<file path="src/rtl/display_pkg.sv">
// -----------------------------------------------------------------------------
// display_pkg
// Shared definitions for the multiplexed seven-segment display scanner.
//   SEG_BLANK   : cathode pattern with every segment off (active-low).
//   GLYPH_TABLE : active-low {g,f,e,d,c,b,a} patterns for hex digits 0..F,
//                 indexed directly by the nibble value.
//   nibble_t    : one hex digit as carried in the digit buffers.
// -----------------------------------------------------------------------------
package display_pkg;

  typedef logic [3:0] nibble_t;

  localparam logic [6:0] SEG_BLANK = 7'h7F;

  // Packed so that GLYPH_TABLE[n] selects the glyph for nibble n; the
  // concatenation is written from F down to 0.
  localparam logic [15:0][6:0] GLYPH_TABLE = {
    7'h0E,  // F
    7'h06,  // E
    7'h21,  // d
    7'h46,  // C
    7'h03,  // b
    7'h08,  // A
    7'h10,  // 9
    7'h00,  // 8
    7'h78,  // 7
    7'h02,  // 6
    7'h12,  // 5
    7'h19,  // 4
    7'h30,  // 3
    7'h24,  // 2
    7'h79,  // 1
    7'h40   // 0
  };

endpackage

</file>
<file path="src/rtl/hex_to_7seg.sv">
// -----------------------------------------------------------------------------
// hex_to_7seg
// Combinational hex-digit to seven-segment decoder.
// Ports:
//   nib : input  4-bit hex digit
//   seg : output 7-bit cathode pattern {g,f,e,d,c,b,a}, active-low
// -----------------------------------------------------------------------------
module hex_to_7seg
  import display_pkg::*;
(
  input  nibble_t    nib,
  output logic [6:0] seg
);

  assign seg = GLYPH_TABLE[nib];

endmodule

</file>
<file path="src/rtl/display_scanner.sv">
// -----------------------------------------------------------------------------
// display_scanner
// Time-multiplexed driver for an N_DIGITS common-anode seven-segment display.
// Each digit owns a slot of REFRESH_DIV clocks; the first GUARD clocks of a
// slot keep every anode off so the previous digit's pattern cannot ghost.
// Digit data is double buffered: load writes a pending buffer that is moved
// into the displayed (active) buffer only at the frame boundary.
// Ports:
//   clk         : input  system clock, rising edge
//   reset       : input  asynchronous active-high reset
//   digits_in   : input  4*N_DIGITS hex nibbles, nibble 0 is the rightmost digit
//   dp_in       : input  N_DIGITS decimal-point requests
//   load        : input  strobe capturing digits_in/dp_in into the pending buffer
//   blank_lz    : input  leading-zero blanking enable (used live)
//   an          : output N_DIGITS anode enables, active-low
//   seg         : output 7 cathodes {g,f,e,d,c,b,a}, active-low
//   dp          : output decimal-point cathode, active-low
//   scan_idx    : output index of the digit currently driven
//   frame_start : output one-cycle pulse when scan_idx returns to 0
// -----------------------------------------------------------------------------
module display_scanner
  import display_pkg::*;
#(
  parameter int N_DIGITS    = 4,
  parameter int REFRESH_DIV = 100000,
  parameter int GUARD       = 16
) (
  input  logic                        clk,
  input  logic                        reset,
  input  logic [4*N_DIGITS-1:0]       digits_in,
  input  logic [N_DIGITS-1:0]         dp_in,
  input  logic                        load,
  input  logic                        blank_lz,
  output logic [N_DIGITS-1:0]         an,
  output logic [6:0]                  seg,
  output logic                        dp,
  output logic [$clog2(N_DIGITS)-1:0] scan_idx,
  output logic                        frame_start
);

  localparam int IDX_W = $clog2(N_DIGITS);
  localparam int CNT_W = $clog2(REFRESH_DIV);

  // Internal scan position
  logic [CNT_W-1:0]      cnt_q, cnt_d;
  logic [IDX_W-1:0]      idx_q, idx_d;
  logic                  frame_tick_q, frame_tick_d;

  // Digit buffers
  logic [4*N_DIGITS-1:0] pend_q, pend_d;
  logic [N_DIGITS-1:0]   pend_dp_q, pend_dp_d;
  logic                  pend_valid_q, pend_valid_d;
  logic [4*N_DIGITS-1:0] act_q, act_d;
  logic [N_DIGITS-1:0]   act_dp_q, act_dp_d;

  // Registered pin drivers
  logic [N_DIGITS-1:0]   an_q, an_d;
  logic [6:0]            seg_q, seg_d;
  logic                  dp_q, dp_d;
  logic [IDX_W-1:0]      scan_idx_q, scan_idx_d;
  logic                  frame_start_q, frame_start_d;

  logic                  slot_end;
  logic                  frame_end;
  nibble_t               cur_nib;
  logic [6:0]            cur_glyph;
  logic [N_DIGITS-1:0]   lz_run;
  logic                  zero_run;
  logic                  lz_blank;

  // ---------------------------------------------------------------------------
  // Scan position: slot counter and digit index
  // ---------------------------------------------------------------------------
  always_comb begin
    slot_end     = (cnt_q == CNT_W'(REFRESH_DIV - 1));
    frame_end    = slot_end && (idx_q == IDX_W'(N_DIGITS - 1));
    cnt_d        = slot_end ? '0 : cnt_q + CNT_W'(1);
    idx_d        = idx_q;
    if (slot_end) begin
      idx_d = frame_end ? '0 : idx_q + IDX_W'(1);
    end
    // Marks the first internal cycle of a frame; delayed once more so the
    // pulse reaches the pin together with scan_idx returning to 0.
    frame_tick_d = frame_end;
  end

  // ---------------------------------------------------------------------------
  // Double buffer. The swap takes the pending contents as they stood before
  // this edge, so a load on the same edge lands in pending for the next frame.
  // ---------------------------------------------------------------------------
  always_comb begin
    pend_d       = pend_q;
    pend_dp_d    = pend_dp_q;
    pend_valid_d = pend_valid_q;
    act_d        = act_q;
    act_dp_d     = act_dp_q;
    if (frame_end && pend_valid_q) begin
      act_d        = pend_q;
      act_dp_d     = pend_dp_q;
      pend_valid_d = 1'b0;
    end
    if (load) begin
      pend_d       = digits_in;
      pend_dp_d    = dp_in;
      pend_valid_d = 1'b1;
    end
  end

  // ---------------------------------------------------------------------------
  // Digit decode and leading-zero detection
  // ---------------------------------------------------------------------------
  assign cur_nib = act_q[4*idx_q +: 4];

  hex_to_7seg u_hex_to_7seg (
    .nib (cur_nib),
    .seg (cur_glyph)
  );

  // lz_run[i] is set when nibbles i..N_DIGITS-1 of the active buffer are all 0.
  always_comb begin
    zero_run = 1'b1;
    lz_run   = '0;
    for (int i = N_DIGITS - 1; i >= 0; i--) begin
      zero_run  = zero_run && (act_q[4*i +: 4] == 4'h0);
      lz_run[i] = zero_run;
    end
  end

  assign lz_blank = blank_lz && (idx_q != '0) && lz_run[idx_q];

  // ---------------------------------------------------------------------------
  // Pin drivers, one register stage after the scan position
  // ---------------------------------------------------------------------------
  always_comb begin
    an_d          = '1;
    seg_d         = SEG_BLANK;
    dp_d          = 1'b1;
    if (cnt_q >= CNT_W'(GUARD)) begin
      an_d  = ~(N_DIGITS'(1) << idx_q);
      seg_d = lz_blank ? SEG_BLANK : cur_glyph;
      dp_d  = ~act_dp_q[idx_q];
    end
    scan_idx_d    = idx_q;
    frame_start_d = frame_tick_q;
  end

  always_ff @(posedge clk or posedge reset) begin
    if (reset) begin
      cnt_q         <= '0;
      idx_q         <= '0;
      frame_tick_q  <= 1'b0;
      pend_q        <= '0;
      pend_dp_q     <= '0;
      pend_valid_q  <= 1'b0;
      act_q         <= '0;
      act_dp_q      <= '0;
      an_q          <= '1;
      seg_q         <= SEG_BLANK;
      dp_q          <= 1'b1;
      scan_idx_q    <= '0;
      frame_start_q <= 1'b0;
    end else begin
      cnt_q         <= cnt_d;
      idx_q         <= idx_d;
      frame_tick_q  <= frame_tick_d;
      pend_q        <= pend_d;
      pend_dp_q     <= pend_dp_d;
      pend_valid_q  <= pend_valid_d;
      act_q         <= act_d;
      act_dp_q      <= act_dp_d;
      an_q          <= an_d;
      seg_q         <= seg_d;
      dp_q          <= dp_d;
      scan_idx_q    <= scan_idx_d;
      frame_start_q <= frame_start_d;
    end
  end

  assign an          = an_q;
  assign seg         = seg_q;
  assign dp          = dp_q;
  assign scan_idx    = scan_idx_q;
  assign frame_start = frame_start_q;

endmodule
</file>
<file path="config.mk">
export PLATFORM = asap7
export DESIGN_NAME = display_scanner
export DESIGN_NICKNAME = d
export VERILOG_FILES = /design/src/rtl/display_pkg.sv /design/src/rtl/hex_to_7seg.sv /design/src/rtl/display_scanner.sv
export SDC_FILE = /design/constraint.sdc
export NUM_CORES = 1
export LEC_CHECK = 0
export ABC_AREA = 0
export BUFFER_PORTS_ARGS = -buffer_cell BUFx2_ASAP7_75t_R
export CAP_MARGIN = 20
export CELL_PAD_IN_SITES_DETAIL_PLACEMENT = 1
export CELL_PAD_IN_SITES_GLOBAL_PLACEMENT = 2
export CORE_ASPECT_RATIO = 1.2
export CORE_MARGIN = 1.5
export CORE_UTILIZATION = 45
export CORNER = BC
export DETAILED_ROUTE_END_ITERATION = 8
export PLACE_DENSITY_LB_ADDON = 0.1
export SLEW_MARGIN = 20
export SYNTH_ARGS = -nofsm -noshare
export SYNTH_HDL_FRONTEND = slang
export SYNTH_SLANG_ARGS = --single-unit
export TNS_END_PERCENT = 30
</file>
<file path="constraint.sdc">
# times in ps, capacitances in fF
create_clock -name clk -period 440 [get_ports clk]
set_input_delay 66 -clock clk [delete_from_list [all_inputs] [get_ports clk]]
set_output_delay 66 -clock clk [all_outputs]
set_load 1 [all_outputs]
</file>
Yosys cells after proc, flatten, opt, wreduce, memory -nomap -nowiden
Memory sizes are Yosys's and may differ from the RTL's.
Cells that the tools add are included.

cells by class
  multiplexer cells = 13
  reduce and logical (&&, ||, !) cells = 13
  order comparisons = 3
  shift operators = 2
  add/sub/neg operators = 2
  bitwise logic cells = 2
  equality and inequality tests = 2

operators with widths
  cell                   number
  $mux 7                 3
  $add 17x1->17 const B  1
  $eq 17x17->1 const B   1
  $ge 17x5->1 const B    1
  $mux 17                1
  $logic_not 4->1        4
  $shiftx 16x5->4        1
  $logic_and 1x1->1      7
  $lt 4x5->1 const B     1
  $mux 1                 5
  $bmux 1 s2             2
  $mux 4                 1
  $not 4->4              1
  $reduce_bool 2->1      2
  $shl 1x2->4 const A    1
  $lt 2x3->1 const B     1
  $add 2x1->2 const B    1
  $eq 2x2->1 const B     1
  $mux 2                 1
  $not 1->1              1

storage, ports and cells
  logic and storage cells = 51
  bits in read-only memories = 112
  output and inout port bits = 15
  input bits = 24
  register bits after elaboration = 76
  memories = 1

memories
  name              words  width  read ports  clocked after memory_dff  write ports  line               source
  (name not given)  16     7      1           0                         0            hex_to_7seg.sv:15  assign seg = GLYPH_TABLE[nib];

Logic depth before layout (Yosys ltp)
Gate-level depths: netlist of run 1.

  word-level depth = 9
  mapped depth = 7
  mapped depth without buffers = 5

Modules after synthesis
From an unflattened synthesis of run 1, not the netlist that was laid out.

unflattened totals
  cell total of the unflattened synthesis = 332
  area total of the unflattened synthesis = 53.173 sq um

modules (own cells, without submodules)
  module           times used  cells each  area each (sq um)  seq. area each (sq um)
  display_scanner  1           300         50.009             28.810
  hex_to_7seg      1           32          3.164              0.000

Worst setup path before layout of run 1
OpenSTA, ideal clock, no wires.

  path kind = register -> register
  start point = reg cnt_q[0]
  end point = reg cnt_q[15]
  library setup time = 14.7 ps
  arrival = 224.6 ps
  path buffers = 2
  required time = 425.3 ps
  setup slack = 200.7 ps
  clock period less this slack = 239.3 ps
  cell stages (with the launch flop) = 8
  path through = DFFASRHQNx1 > OR5x1 > BUFx3 > OR5x1 > BUFx3 > OR4x1 > XOR2x2 > AND2x2

between the ends
  longest elaborated chain between the ends = 2
  elaborated cells between the ends (all ways) = 3
  classes of those cells = add/sub (1); eq/ne (1); mux (1)

RTL lines
  item                                           line                                          source
  start, declared                                display_scanner.sv:45                         logic [CNT_W-1:0] cnt_q, cnt_d;
  start signal, assigned                         display_scanner.sv:163                        cnt_q <= cnt_d;
  $add 17x1->17 or $eq 17x17->1 (tied branches)  display_scanner.sv:77, display_scanner.sv:75
  $mux 17 (*)                                    display_scanner.sv:77                         cnt_d = slot_end ? '0 : cnt_q + CNT_W'(1);
  via cnt_d[15]                                  display_scanner.sv:45

Mark *: on every way through the listed nets, which the timed path passes. The rest lies on a longest branch.
A chain may end at the register's enable or synchronous reset.

Final worst setup path of run 1
  start point = reg idx_q[1]
  end point = reg seg_q[3] (netlist: seg[3])

between the ends
  longest elaborated chain between the ends = 5
  elaborated cells between the ends (all ways) = 10
  classes of those cells = shift (1); mux (5); reduce/logical (3); memory (1)

RTL lines
  item                                                               line                                       source
  start, declared                                                    display_scanner.sv:46                      logic [IDX_W-1:0] idx_q, idx_d;
  start signal, assigned                                             display_scanner.sv:164                     idx_q <= idx_d;
  $shiftx 16x5->4 (tied with other cells)                            display_scanner.sv:112                     assign cur_nib = act_q[4*idx_q +: 4];
  $mem_v2 16x7 (tied with other cells)                               n/a
  $mux 7 (not written as such) or $logic_and 1x1->1 (tied branches)  hex_to_7seg.sv:15, display_scanner.sv:129
  $mux 7 (*)                                                         display_scanner.sv:140                     seg_d = lz_blank ? SEG_BLANK : cur_glyph;
  $mux 7 (*)                                                         display_scanner.sv:138                     if (cnt_q >= CNT_W'(GUARD)) begin
  via seg_d[3]                                                       display_scanner.sv:58                      logic [6:0] seg_q, seg_d;
  end signal, assigned                                               display_scanner.sv:172                     seg_q <= seg_d;
  end, declared                                                      display_scanner.sv:58

Mark *: on every way through the listed nets, which the timed path passes. The rest lies on a longest branch. The select of a mux whose other input is x is not followed.

==> out/results.md, run 1 <==
| Parameter | Reported |
| --- | --- |
| Worst Path Max Fanout | 19 |
| Initial core utilization | 45.8% |
| Area contributors post-synth | DFFASRHQNx1 (53%), AND2x2 (6.8%), AOI21x1 (4.3%) |
| Number of global-route vias before repair | 3265 |
| Clock-pin slew reported for the worst setup and hold paths after clock tree synthesis | 18 ps |
| Normalized max-slew margin | 44.0% |
| Part of the power in registers | 46.8% |
| Row Count | 44 |
| Maximum count of clock buffers along a single path | 2 |
| Sequential share of the synthesized area | 53.0% |
| Power density normalized to cell area | 6120 nW/um^2 |
| Type of destination of the critical path | register |
| Antenna Violating Nets Remaining | 0 |
| Transition time of the tightest slew-check pin | 179 ps |
| Leakage | 0.0311 uW |
| Area share of the largest cell type after synthesis | 53.0% |
| Yosys warns | 1 |
| Routed M2 length | 369 microns |
| Share of the clock period used by the worst path | 64.4% |
| Final setup vio count | 0 |
| Adder-cell area share of the yosys netlist | 0.241% |
| Area of the die | 196 sq um |
| CP startpoint kind | register |
| Post-Layout Inst Area | 64.1 sq um |
| Max-cap viol count | 0 |
| Synthesized instance count | 333 |
| Share of layout cells above drive strength 1 | 34.2% |
| Detailed-routing iteration count for the pre-antenna-repair pass | 3 |
| Sw Share | 29.0% |
| Area added between synthesis and finish | 17.8% |
| Finished Core Util | 54.0% |
| Standard cell core area | 119 sq um |
| CTS buffer count | 9 |
| Pin count of the biggest net entering global routing | 44 |
| Non-filler instance count after layout | 535 |
| Final clock skew | 3.25 ps |
| Number of slew-limit violations in the final report | 0 |
| Routed length on M4 | 50 microns |
| Mean routed wirelength per cell | 1.69 microns |
| Synthesized-area fraction occupied by xor and xnor cells | 3.83% |
| Prevailing post-synth register cell | DFFASRHQNx1 |
| Highest cell delay on the worst timing path | 83 ps |
| Netlist area before placement | 54.4 sq um |
| Simple-gate portion of the synthesized area | 19.0% |
| Setup repair after global routing missed its margin | false |
| Share of the synthesized area in compound gates (AO/OA/AOI/OAI) | 19.4% |
| H-tree levels | 3 |
| Clock Power Share | 45.2% |
| Amount of wire on M3 after detailed routing | 452 microns |
| Kind of critical path | reg -> reg |
| Vias/cell | 6.08 |
| TritonCTS clock tree | built |
| Logic depth of the worst register-to-register path | 5 |
| Y dimension of the die | 15.0 microns |
| Sinks on the clock net | 76 |
| Latest clock arrival within the worst-skew pair | 47 ps |
| Num ports | 39 |
| Power Internal | 278 uW |
| Final HPWL DP | 697 microns |
| Worst IR drop on VDD | 1.86 mV |
| Worst Hold Path Cells | 2 |
| Number of hold violations in the final report | 0 |
| Hold/Removal Path Class | in -> reg |
| Count of instances resized after the clock tree is built | 0 |
| Share of async-settable or async-resettable flops after synthesis | 100% |
| Yosys cell types | 31 |
| Cell area after placement | 62.3 sq um |
| Net count reported at finish | 467 |
| Top achievable clock speed | 3530 MHz |
| Antenna cells | 0 |
| Outcome | finished clean |
| Horiz. Die Dim | 13.0 microns |
| Post-CTS repair timing setup buffer count | 0 |
| Cell with the largest stage delay on the worst path | DFFASRHQNx1 |
| Portion of total power attributed to combinational logic | 7.9% |
| Final routed DRC violation total | 0 |
| Overall global routing resource usage | 6.10% |
| Total negative slack for setup checks | 0 ps |
| Remaining global-route overflow | 0 |
| Worst path cell trace | INVx1 -> AO211x2 -> AND2x2 -> XNOR2x2 -> AO221x1 |
| Combinational family with the most area after synthesis | compound AO/OA/AOI/OAI gates |
| Hold buffers post-CTS | 0 |
| NetSw | 113 uW |
| Leading cell types in the layout, fill and taps excluded | DFFASRHQNx1 (76), TIEHIx1 (76), AND2x2 (42) |
| Required time of the critical path | 473 ps |
| Total number of vias | 3251 |
| Total of buffers placed on input and output ports | 38 |
| Final weighted congestion in routability-driven placement | 0.516 |
| Minimum clock period after layout | 283 ps |
| Total wire length | 904 microns |
| Average cell area after synthesis | 0.163 sq um |
| Area leader, netlist | DFFASRHQNx1 |
| Post-layout total power | 392 uW |
| Violation count after the first detailed-route iteration | 53 |
| Clock tree root driver cell | BUFx4 |
| Global-route wire length before repair | 1540 microns |
| Synthesized flop and latch total | 76 |
| Data arrival, critical path | 317 ps |
| # placed instances | 520 |
per-layer routing:
metal	global-route usage (%)	part of all wire, %
M7	0	0
M2	13.2	41
M4	1.85	5.5
M5	2.70	3.5
M6	0	0
M3	12.1	50
worst max-delay path, delay by kind of cell (launching register included):
kind	cells	cell delay, ps
buffers and inverters	1	69
AOI/OAI and AO/OA	2	64
and+or+nand+nor	1	27
DFF	1	83
xor gates and xnor gates	1	23
cells by family after synthesis:
family	count (synthesis)
buffers and inverters	44
AO/OA/AOI/OAI	84
adder cells (fa/ha/maj)	1
AND/OR/NAND/NOR	114
XOR/XNOR	13
other	1
flip-flops	76
cell usage after synthesis, types with 7 or more instances:
cell type,n
AND2x2,42
AO21x1,9
AO221x1,7
AOI21x1,20
BUFx2,14
DFFASRHQNx1,76
INVx1,27
NAND2x1,26
NOR2x1,10
OA211x2,7
OA21x2,20
OR3x1,9
XOR2x2,8
layout make-up:
class | count | area (sq um)
fillers | 796 | 54.6
flip-flops and latches | 76 | 28.8
multi-input cells | 212 | 23.1
repair buffers | 41 | 3.35
tie cells | 76 | 3.32
well taps | 88 | 2.57
clock buffers | 12 | 1.50
inverters | 27 | 1.20
clock inverters | 3 | 0.233
registers in the layout, indices dropped and copies added, names as in the netlist, 2 cells and up:
register and flops:
cnt_q 17, act_q 16, pend_q 16, seg 7, act_dp_q 4, an 4
pend_dp_q 4, idx_q 2, scan_idx 2
per-stage QoR:
step,setup WS [ps],hold slack (ps)
final,157,30.3
after global routing,146,27.7
after CTS,157,28.8
after detailed placement,160,31.4
after global placement,166,31.1
after floorplan,162,30.8
power groups by stage:
stage	Sequential [uW]	Clock, uW	Combinational, uW
detailed placement	189	0	31.2
finish	183	177	31.1
global route	184	188	33.5
global placement	188	0	30.0
CTS	184	181	31.2
floorplan	188	0	23.2
path summary, 6_finish.rpt:
kind,startpoint,end,slack (ps)
max in group asynchronous,reset,an[2],314
min reg2reg,frame_start_d,frame_start,31
max reg2reg,idx_q[1],seg[3],157
min in group asynchronous,reset,pend_q[5],40
max,idx_q[1],seg[3],157
min,digits_in[13],pend_q[13],30
No activity file was read; power rests on OpenSTA's default activity.
==> run 2, diff against run 1 <==
CORE_UTILIZATION = 42   (was 45)
clock period = 270 ps   (was 440 ps; I/O delays follow)
==> out/results.md, run 2 (synthesis results as in run 1) <==
| Parameter | Reported | vs previous |
| --- | --- | --- |
| Outcome | finished clean |  |
| Hold worst-path end | pend_q[6] |  |
| Horiz. Die Dim | 13.4 microns | +2.7% |
| Type of destination of the critical path | register |  |
| Total negative slack for setup checks | 0 ps | unchanged |
| Standard cell core area | 126 sq um | +6.1% |
| Grt M4 use | 2.09% | +0.23 points |
| Number of slew-limit violations in the final report | 0 | unchanged |
| Area of the die | 207 sq um | +5.6% |
| Antenna cells | 0 | unchanged |
| Hold wc startpoint | digits_in[6] |  |
| Cell with the largest stage delay on the worst path | DFFASRHQNx1 |  |
| Post-CTS repair timing setup buffer count | 0 | unchanged |
| Count of instances resized after the clock tree is built | 0 | unchanged |
| Worst path cell trace | OR5x1 -> OR5x1 -> OR4x1 -> XOR2x2 -> AND2x2 |  |
| Startpoint of the lowest-slack register-to-register path | cnt_q[0] |  |
| Top flop regs | cnt_q: 17 flops, act_q: 16 flops, pend_q: 16 flops |  |
| Kind of critical path | reg -> reg |  |
| Sinks on the clock net | 76 | unchanged |
| Pin count of the biggest net entering global routing | 25 | -43% |
| Area added between synthesis and finish | 18.9% |  |
| Hold/Removal Path Class | in -> reg |  |
| CTS buffer count | 9 | unchanged |
| Maximum count of clock buffers along a single path | 2 | unchanged |
| H-tree levels | 3 | unchanged |
| Worst Hold Path Cells | 2 | unchanged |
| Remaining global-route overflow | 0 | unchanged |
| Share of the clock period used by the worst path | 88.5% | +24 points |
| TritonCTS clock tree | built |  |
| Required time of the critical path | 305 ps | -169 ps |
| Transition time of the tightest slew-check pin | 104 ps | -75.4 ps |
| Y dimension of the die | 15.5 microns | +2.8% |
| CP startpoint kind | register |  |
| Most flops, register | cnt_q |  |
| Max-cap viol count | 0 | unchanged |
| M3 usage in global routing | 11.6% | -0.53 points |
| Minimum clock period after layout | 239 ps | -44.5 ps |
| Vias/cell | 5.93 | -2.4% |
| Filler Cell Count | 833 | +4.6% |
| Row Count | 45 | +2.3% |
| Dominant cell type by count on the critical path | OR5x1 |  |
| GR Layer Usage M2 | 11.9% | -1.4 points |
| Logic depth of the worst register-to-register path | 5 | unchanged |
| Reg-to-Reg End | cnt_q[15] |  |
| Clock tree root driver cell | BUFx4 |  |
| Overall global routing resource usage | 5.72% | -0.37 points |
| Antenna Violating Nets Remaining | 0 | unchanged |
| Top achievable clock speed | 4190 MHz | +19% |
| Flip-flop count of the largest register, all copies and words added | 17 | unchanged |
| Busiest layer in global routing | M2 |  |
| Mean routed wirelength per cell | 1.67 microns | -1.3% |
| Share of layout cells above drive strength 1 | 35.7% | +1.4 points |
| Normalized max-slew margin | 67.5% | +24 points |
| Highest cell delay on the worst timing path | 57 ps | -27 ps |
| Hold buffers post-CTS | 0 | unchanged |
| Violation count after the first detailed-route iteration | 65 | +23% |
| Leading cell types in the layout, fill and taps excluded | DFFASRHQNx1 (76), TIEHIx1 (76), AND2x2 (42) |  |
| Worst Path Max Fanout | 7 | -12 |
| Final setup vio count | 0 | unchanged |
| Clock-pin slew reported for the worst setup and hold paths after clock tree synthesis | 20 ps | +3 ps |
| Num ports | 39 | unchanged |
| Global-route wire length before repair | 1570 microns | +1.9% |
| Net count reported at finish | 476 | +1.9% |
| Final weighted congestion in routability-driven placement | 0.523 | +1.3% |
| Final routed DRC violation total | 0 | unchanged |
| Total number of vias | 3243 | -0.25% |
| Final HPWL DP | 718 microns | +3.1% |
| Worst IR drop on VDD | 3.46 mV | +86% |
| Power density normalized to cell area | 10100 nW/um^2 | +65% |
| Detailed-routing iteration count for the pre-antenna-repair pass | 4 | +1 |
| Latest clock arrival within the worst-skew pair | 48 ps | about the same |
| Number of global-route vias before repair | 3284 | +0.58% |
| Post-layout total power | 654 uW | +67% |
| Total wire length | 912 microns | +0.88% |
| Data arrival, critical path | 274 ps | -43 ps |
| Timing startpoint of the critical path | cnt_q[0] |  |
| R2R Setup Slk | 31 ps | -125 ps |
| Number of hold violations in the final report | 0 | unchanged |
| Setup repair after global routing missed its margin | false |  |
| Final clock skew | 3.74 ps | +0.491 ps |
| Initial core utilization | 43.2% | -2.7 points |
| Leakage | 0.0318 uW | +2.2% |
| Total of buffers placed on input and output ports | 38 | unchanged |
## run 2: area by class of cell
| class | count | area [sq um] | area share (%) |
|---|---|---|---|
| Sequential cell | 76 | 28.8 | 44.5 |
| Inverter | 27 | 1.20 | 1.85 |
| Clock buffer | 12 | 1.50 | 2.32 |
| Multi-Input combinational cell | 212 | 23.1 | 35.7 |
| Tap cell | 90 | 2.62 | 4.06 |
| Tie cell | 76 | 3.32 | 5.14 |
| Clock inverter | 4 | 0.365 | 0.563 |
| Timing Repair Buffer | 50 | 3.81 | 5.88 |
## run 2: how the worst max path moves through the flow
stage                      to  slack [ps]  cells past startpoint
floorplan               an[0]          17                      1
CTS                 cnt_q[15]          31                      5
finish              cnt_q[15]          31                      5
detailed placement  cnt_q[15]          35                      5
global placement    cnt_q[15]          38                      5
global route        cnt_q[15]          27                      5
## run 2: worst max-delay path: cells and delay by family (launching register included)
family	cells	cell delay [ps]
flops	1	57
xor+xnor	1	28
simple gates	4	140
## run 2: routing by layer
layer  up-vias  wire (microns)  share of wire, %
M7           -               0                 0
M6           0               0                 0
M5           0              33               3.6
M4          32              46               5.0
M3          83             463                51
M2        1838             370                41
M1        1290               -                 -
## run 2: per-stage QoR
stage	cells	hold slack [ps]	worst slack [ps]	cell area, sq um	utilization (%)
after floorplan	408	30.8	17.0	57.7	-
after global placement	530	31.3	38.5	62.8	49.8
after detailed placement	530	31.4	34.9	62.8	49.8
after CTS	546	1.86	30.6	64.6	51.3
after global routing	547	1.25	27.2	64.7	51.4
final	547	2.98	31.1	64.7	51.4
## run 2: power by group
part           total, uW  switching [uW]  internal (uW)
logic               50.5            30.1           20.4
clock network        305             158            147
registers            298            9.90            288
==> run 3, diff against run 2 <==
ABC_AREA = 1   (was 0)
CORE_UTILIZATION = 41   (was 42)
MAX_ROUTING_LAYER = M5   (was unset)
==> out/results.md, run 3 <==
| Parameter | Reported | vs previous |
| --- | --- | --- |
| Average cell area after synthesis | 0.143 sq um | -13% |
| Area contributors post-synth | DFFASRHQNx1 (46%), NOR2x1 (7.2%), NAND2x1 (6.8%) |  |
| Antenna cells | 0 | unchanged |
| Total negative slack for setup checks | 0 ps | unchanged |
| Reg-to-Reg End | act_q[8] |  |
| Leakage | 0.0366 uW | +15% |
| Area leader, netlist | DFFASRHQNx1 |  |
| Non-filler instance count after layout | 677 | +24% |
| Transition time of the tightest slew-check pin | 130 ps | +26.4 ps |
| Leading cell types in the layout, fill and taps excluded | INVx1 (76), DFFASRHQNx1 (76), TIEHIx1 (76) |  |
| Detailed-routing iteration count for the pre-antenna-repair pass | 4 | unchanged |
| Most flops, register | cnt_q |  |
| Clock tree root driver cell | BUFx4 |  |
| H-tree levels | 3 | unchanged |
| Flip-flop count of the largest register, all copies and words added | 17 | unchanged |
| Pin count of the biggest net entering global routing | 42 | +68% |
| Number of global-route vias before repair | 3758 | +14% |
| Busiest layer in global routing | M3 |  |
| Top cell types by occurrence after synthesis | INVx1 (77), DFFASRHQNx1 (76), NOR2x1 (52), NAND2x1 (49), OAI21x1 (36) |  |
| Final-layout worst hold slack | 2.49 ps | -0.491 ps |
| Hold/Removal Path Class | in -> async |  |
| Final routed DRC violation total | 0 | unchanged |
| Type of destination of the critical path | register |  |
| Final HPWL DP | 821 microns | +14% |
| Total of buffers placed on input and output ports | 38 | unchanged |
| Antenna Violating Nets Remaining | 0 | unchanged |
| Required time of the critical path | 305 ps | about the same |
| Share of the clock period used by the worst path | 82.7% | -5.8 points |
| Finished Core Util | 49.6% | -1.7 points |
| Share of async-settable or async-resettable flops after synthesis | 100% | unchanged |
| Top achievable clock speed | 4480 MHz | +7.0% |
| Area of the die | 238 sq um | +15% |
| R2R Setup Slk | 47 ps | +16 ps |
| Setup repair after global routing missed its margin | false |  |
| Number of hold violations in the final report | 0 | unchanged |
| Area added between synthesis and finish | 17.4% |  |
| Vias/cell | 5.51 | -7.0% |
| Worst IR drop on VDD | 3.02 mV | -13% |
| Max-cap viol count | 0 | unchanged |
| Maximum count of clock buffers along a single path | 2 | unchanged |
| Prevailing post-synth register cell | DFFASRHQNx1 |  |
| Post-layout total power | 653 uW | -0.23% |
| Num ports | 39 | unchanged |
| TritonCTS clock tree | built |  |
| Share of layout cells above drive strength 1 | 23.1% | -13 points |
| Grt M4 use | 1.62% | -0.47 points |
| Synthesized flop and latch total | 76 | unchanged |
| CTS buffer count | 9 | unchanged |
| Netlist area before placement | 63.1 sq um | +16% |
| Sequential share of the synthesized area | 45.6% | -7.3 points |
| Latest clock arrival within the worst-skew pair | 48 ps | about the same |
| Data arrival, critical path | 258 ps | -16 ps |
| Violation count after the first detailed-route iteration | 44 | -32% |
| Remaining global-route overflow | 0 | unchanged |
| Area share of the largest cell type after synthesis | 45.6% | -7.3 points |
| Total area of multi-input combinational cells | 28.8 sq um | +25% |
| Worst Path Max Fanout | 21 | +14 |
| Mean routed wirelength per cell | 1.56 microns | -6.3% |
| Total number of vias | 3733 | +15% |
| GR Layer Usage M2 | 11.6% | -0.26 points |
| Minimum clock period after layout | 223 ps | -15.6 ps |
| Final weighted congestion in routability-driven placement | 0.550 | +5.1% |
| Total wire length | 1060 microns | +16% |
| Y dimension of the die | 16.6 microns | +7.3% |
| Final setup vio count | 0 | unchanged |
| Kind of critical path | reg -> reg |  |
| Outcome | finished clean |  |
| Normalized max-slew margin | 59.3% | -8.2 points |
| Overall global routing resource usage | 7.34% | +1.6 points |
| Yosys cell types | 31 | unchanged |
| Global-route wire length before repair | 1780 microns | +13% |
| Standard cell core area | 149 sq um | +19% |
| M3 usage in global routing | 12.2% | +0.64 points |
| Filler Cell Count | 1028 | +23% |
| Logic depth of the worst register-to-register path | 8 | +3 |
| Top flop regs | cnt_q: 17 flops, act_q: 16 flops, pend_q: 16 flops |  |
| Yosys warns | 1 | unchanged |
| Number of slew-limit violations in the final report | 0 | unchanged |
| Power density normalized to cell area | 8810 nW/um^2 | -13% |
| Register Area | 28.8 sq um | unchanged |
| Net count reported at finish | 598 | +26% |
| Final clock skew | 3.19 ps | -0.552 ps |
| Synthesized instance count | 443 | +33% |
| Row Count | 49 | +8.9% |
| CP startpoint kind | register |  |
| Clock-pin slew reported for the worst setup and hold paths after clock tree synthesis | 19 ps | -2 ps |
| Initial core utilization | 42.3% | -0.89 points |
| Horiz. Die Dim | 14.3 microns | +7.0% |
| Startpoint of the lowest-slack register-to-register path | cnt_q[9] |  |
| Most common cell in the netlist | INVx1 |  |
| # placed instances | 645 | +22% |
| Sinks on the clock net | 76 | unchanged |
-- run 3: cell count changes after synthesis, moves of 8 or more --
cell,before,now
NOR2x2,0,8
NAND2x1,26,49
AO21x1,9,30
NAND3x1,1,22
OA21x2,20,2
INVx1,27,77
NOR2x1,10,52
AOI21x1,20,10
OAI21x1,6,36
OR3x1,9,0
AND2x2,42,12
NAND2x2,0,13
-- run 3: cell families (layout without fill, tap and decap cells) --
group                     Yosys count  in the layout  share of synthesized area (%)
and+or+nand+nor                   177            177                           29.6
other                               1             76                         0.0693
buffers and inverters              99            160                           8.73
DFF                                76             76                           45.6
AOI/OAI and AO/OA                  80             80                           13.4
xor gates and xnor gates           10             10                           2.54
-- run 3: layout make-up --
cell class                      count  area share, %
Timing Repair Buffer               61           6.22
Tap cell                           98           3.86
Clock buffer                       12           2.03
Sequential cell                    76           38.9
Tie cell                           76           4.49
Clock inverter                      4          0.472
Inverter                           83           5.23
Multi-Input combinational cell    267           38.8
-- run 3: layer usage --
metal | vias to the layer above | routed length [microns]
M7 | - | 0
M6 | 0 | 0
M5 | 0 | 30
M4 | 32 | 53
M3 | 98 | 567
M2 | 2058 | 406
M1 | 1545 | -
-- run 3: worst max path at each step --
stage | startpoint | end | slack, ps | cells after the start
finish | cnt_q[9] | act_q[8] | 47 | 8
detailed placement | cnt_q[9] | act_q[5] | 49 | 8
global route | cnt_q[9] | act_q[5] | 39 | 8
global placement | cnt_q[9] | act_q[11] | 52 | 8
floorplan | reset | an[0] | 17 | 1
CTS | cnt_q[9] | act_q[7] | 46 | 8
-- run 3: critical path, stage by stage (launching register included) --
cell	delay (ps)
DFFASRHQNx1	59
NOR2x1	26
NAND2x2	17
INVx2	8
NAND2x2	11
NOR2x2	14
NAND2x2	42
OAI21x1	14
NAND2x1	13
-- run 3: per-stage QoR --
| stage | setup WS (ps) | instance area [sq um] |
|---|---|---|
| after floorplan | 17.0 | 66.4 |
| after global placement | 51.7 | 71.1 |
| after detailed placement | 49.4 | 71.1 |
| after CTS | 46.4 | 72.9 |
| after global routing | 39.2 | 74.1 |
| final | 46.7 | 74.1 |
-- run 3: where the power goes --
group | leakage (uW) | internal [uW] | switching [uW]
Combinational | 0.0269 | 22.2 | 36.4
Clock | 0.00148 | 147 | 157
Sequential | 0.00817 | 282 | 7.51
-- run 3: what timing repair did --
item / in CTS / in global routing
hold buffers: 0 / 16
setup buffers: 0 / 0
hold endpoints to repair: 0 / 16
gates resized for setup: 0 / 0
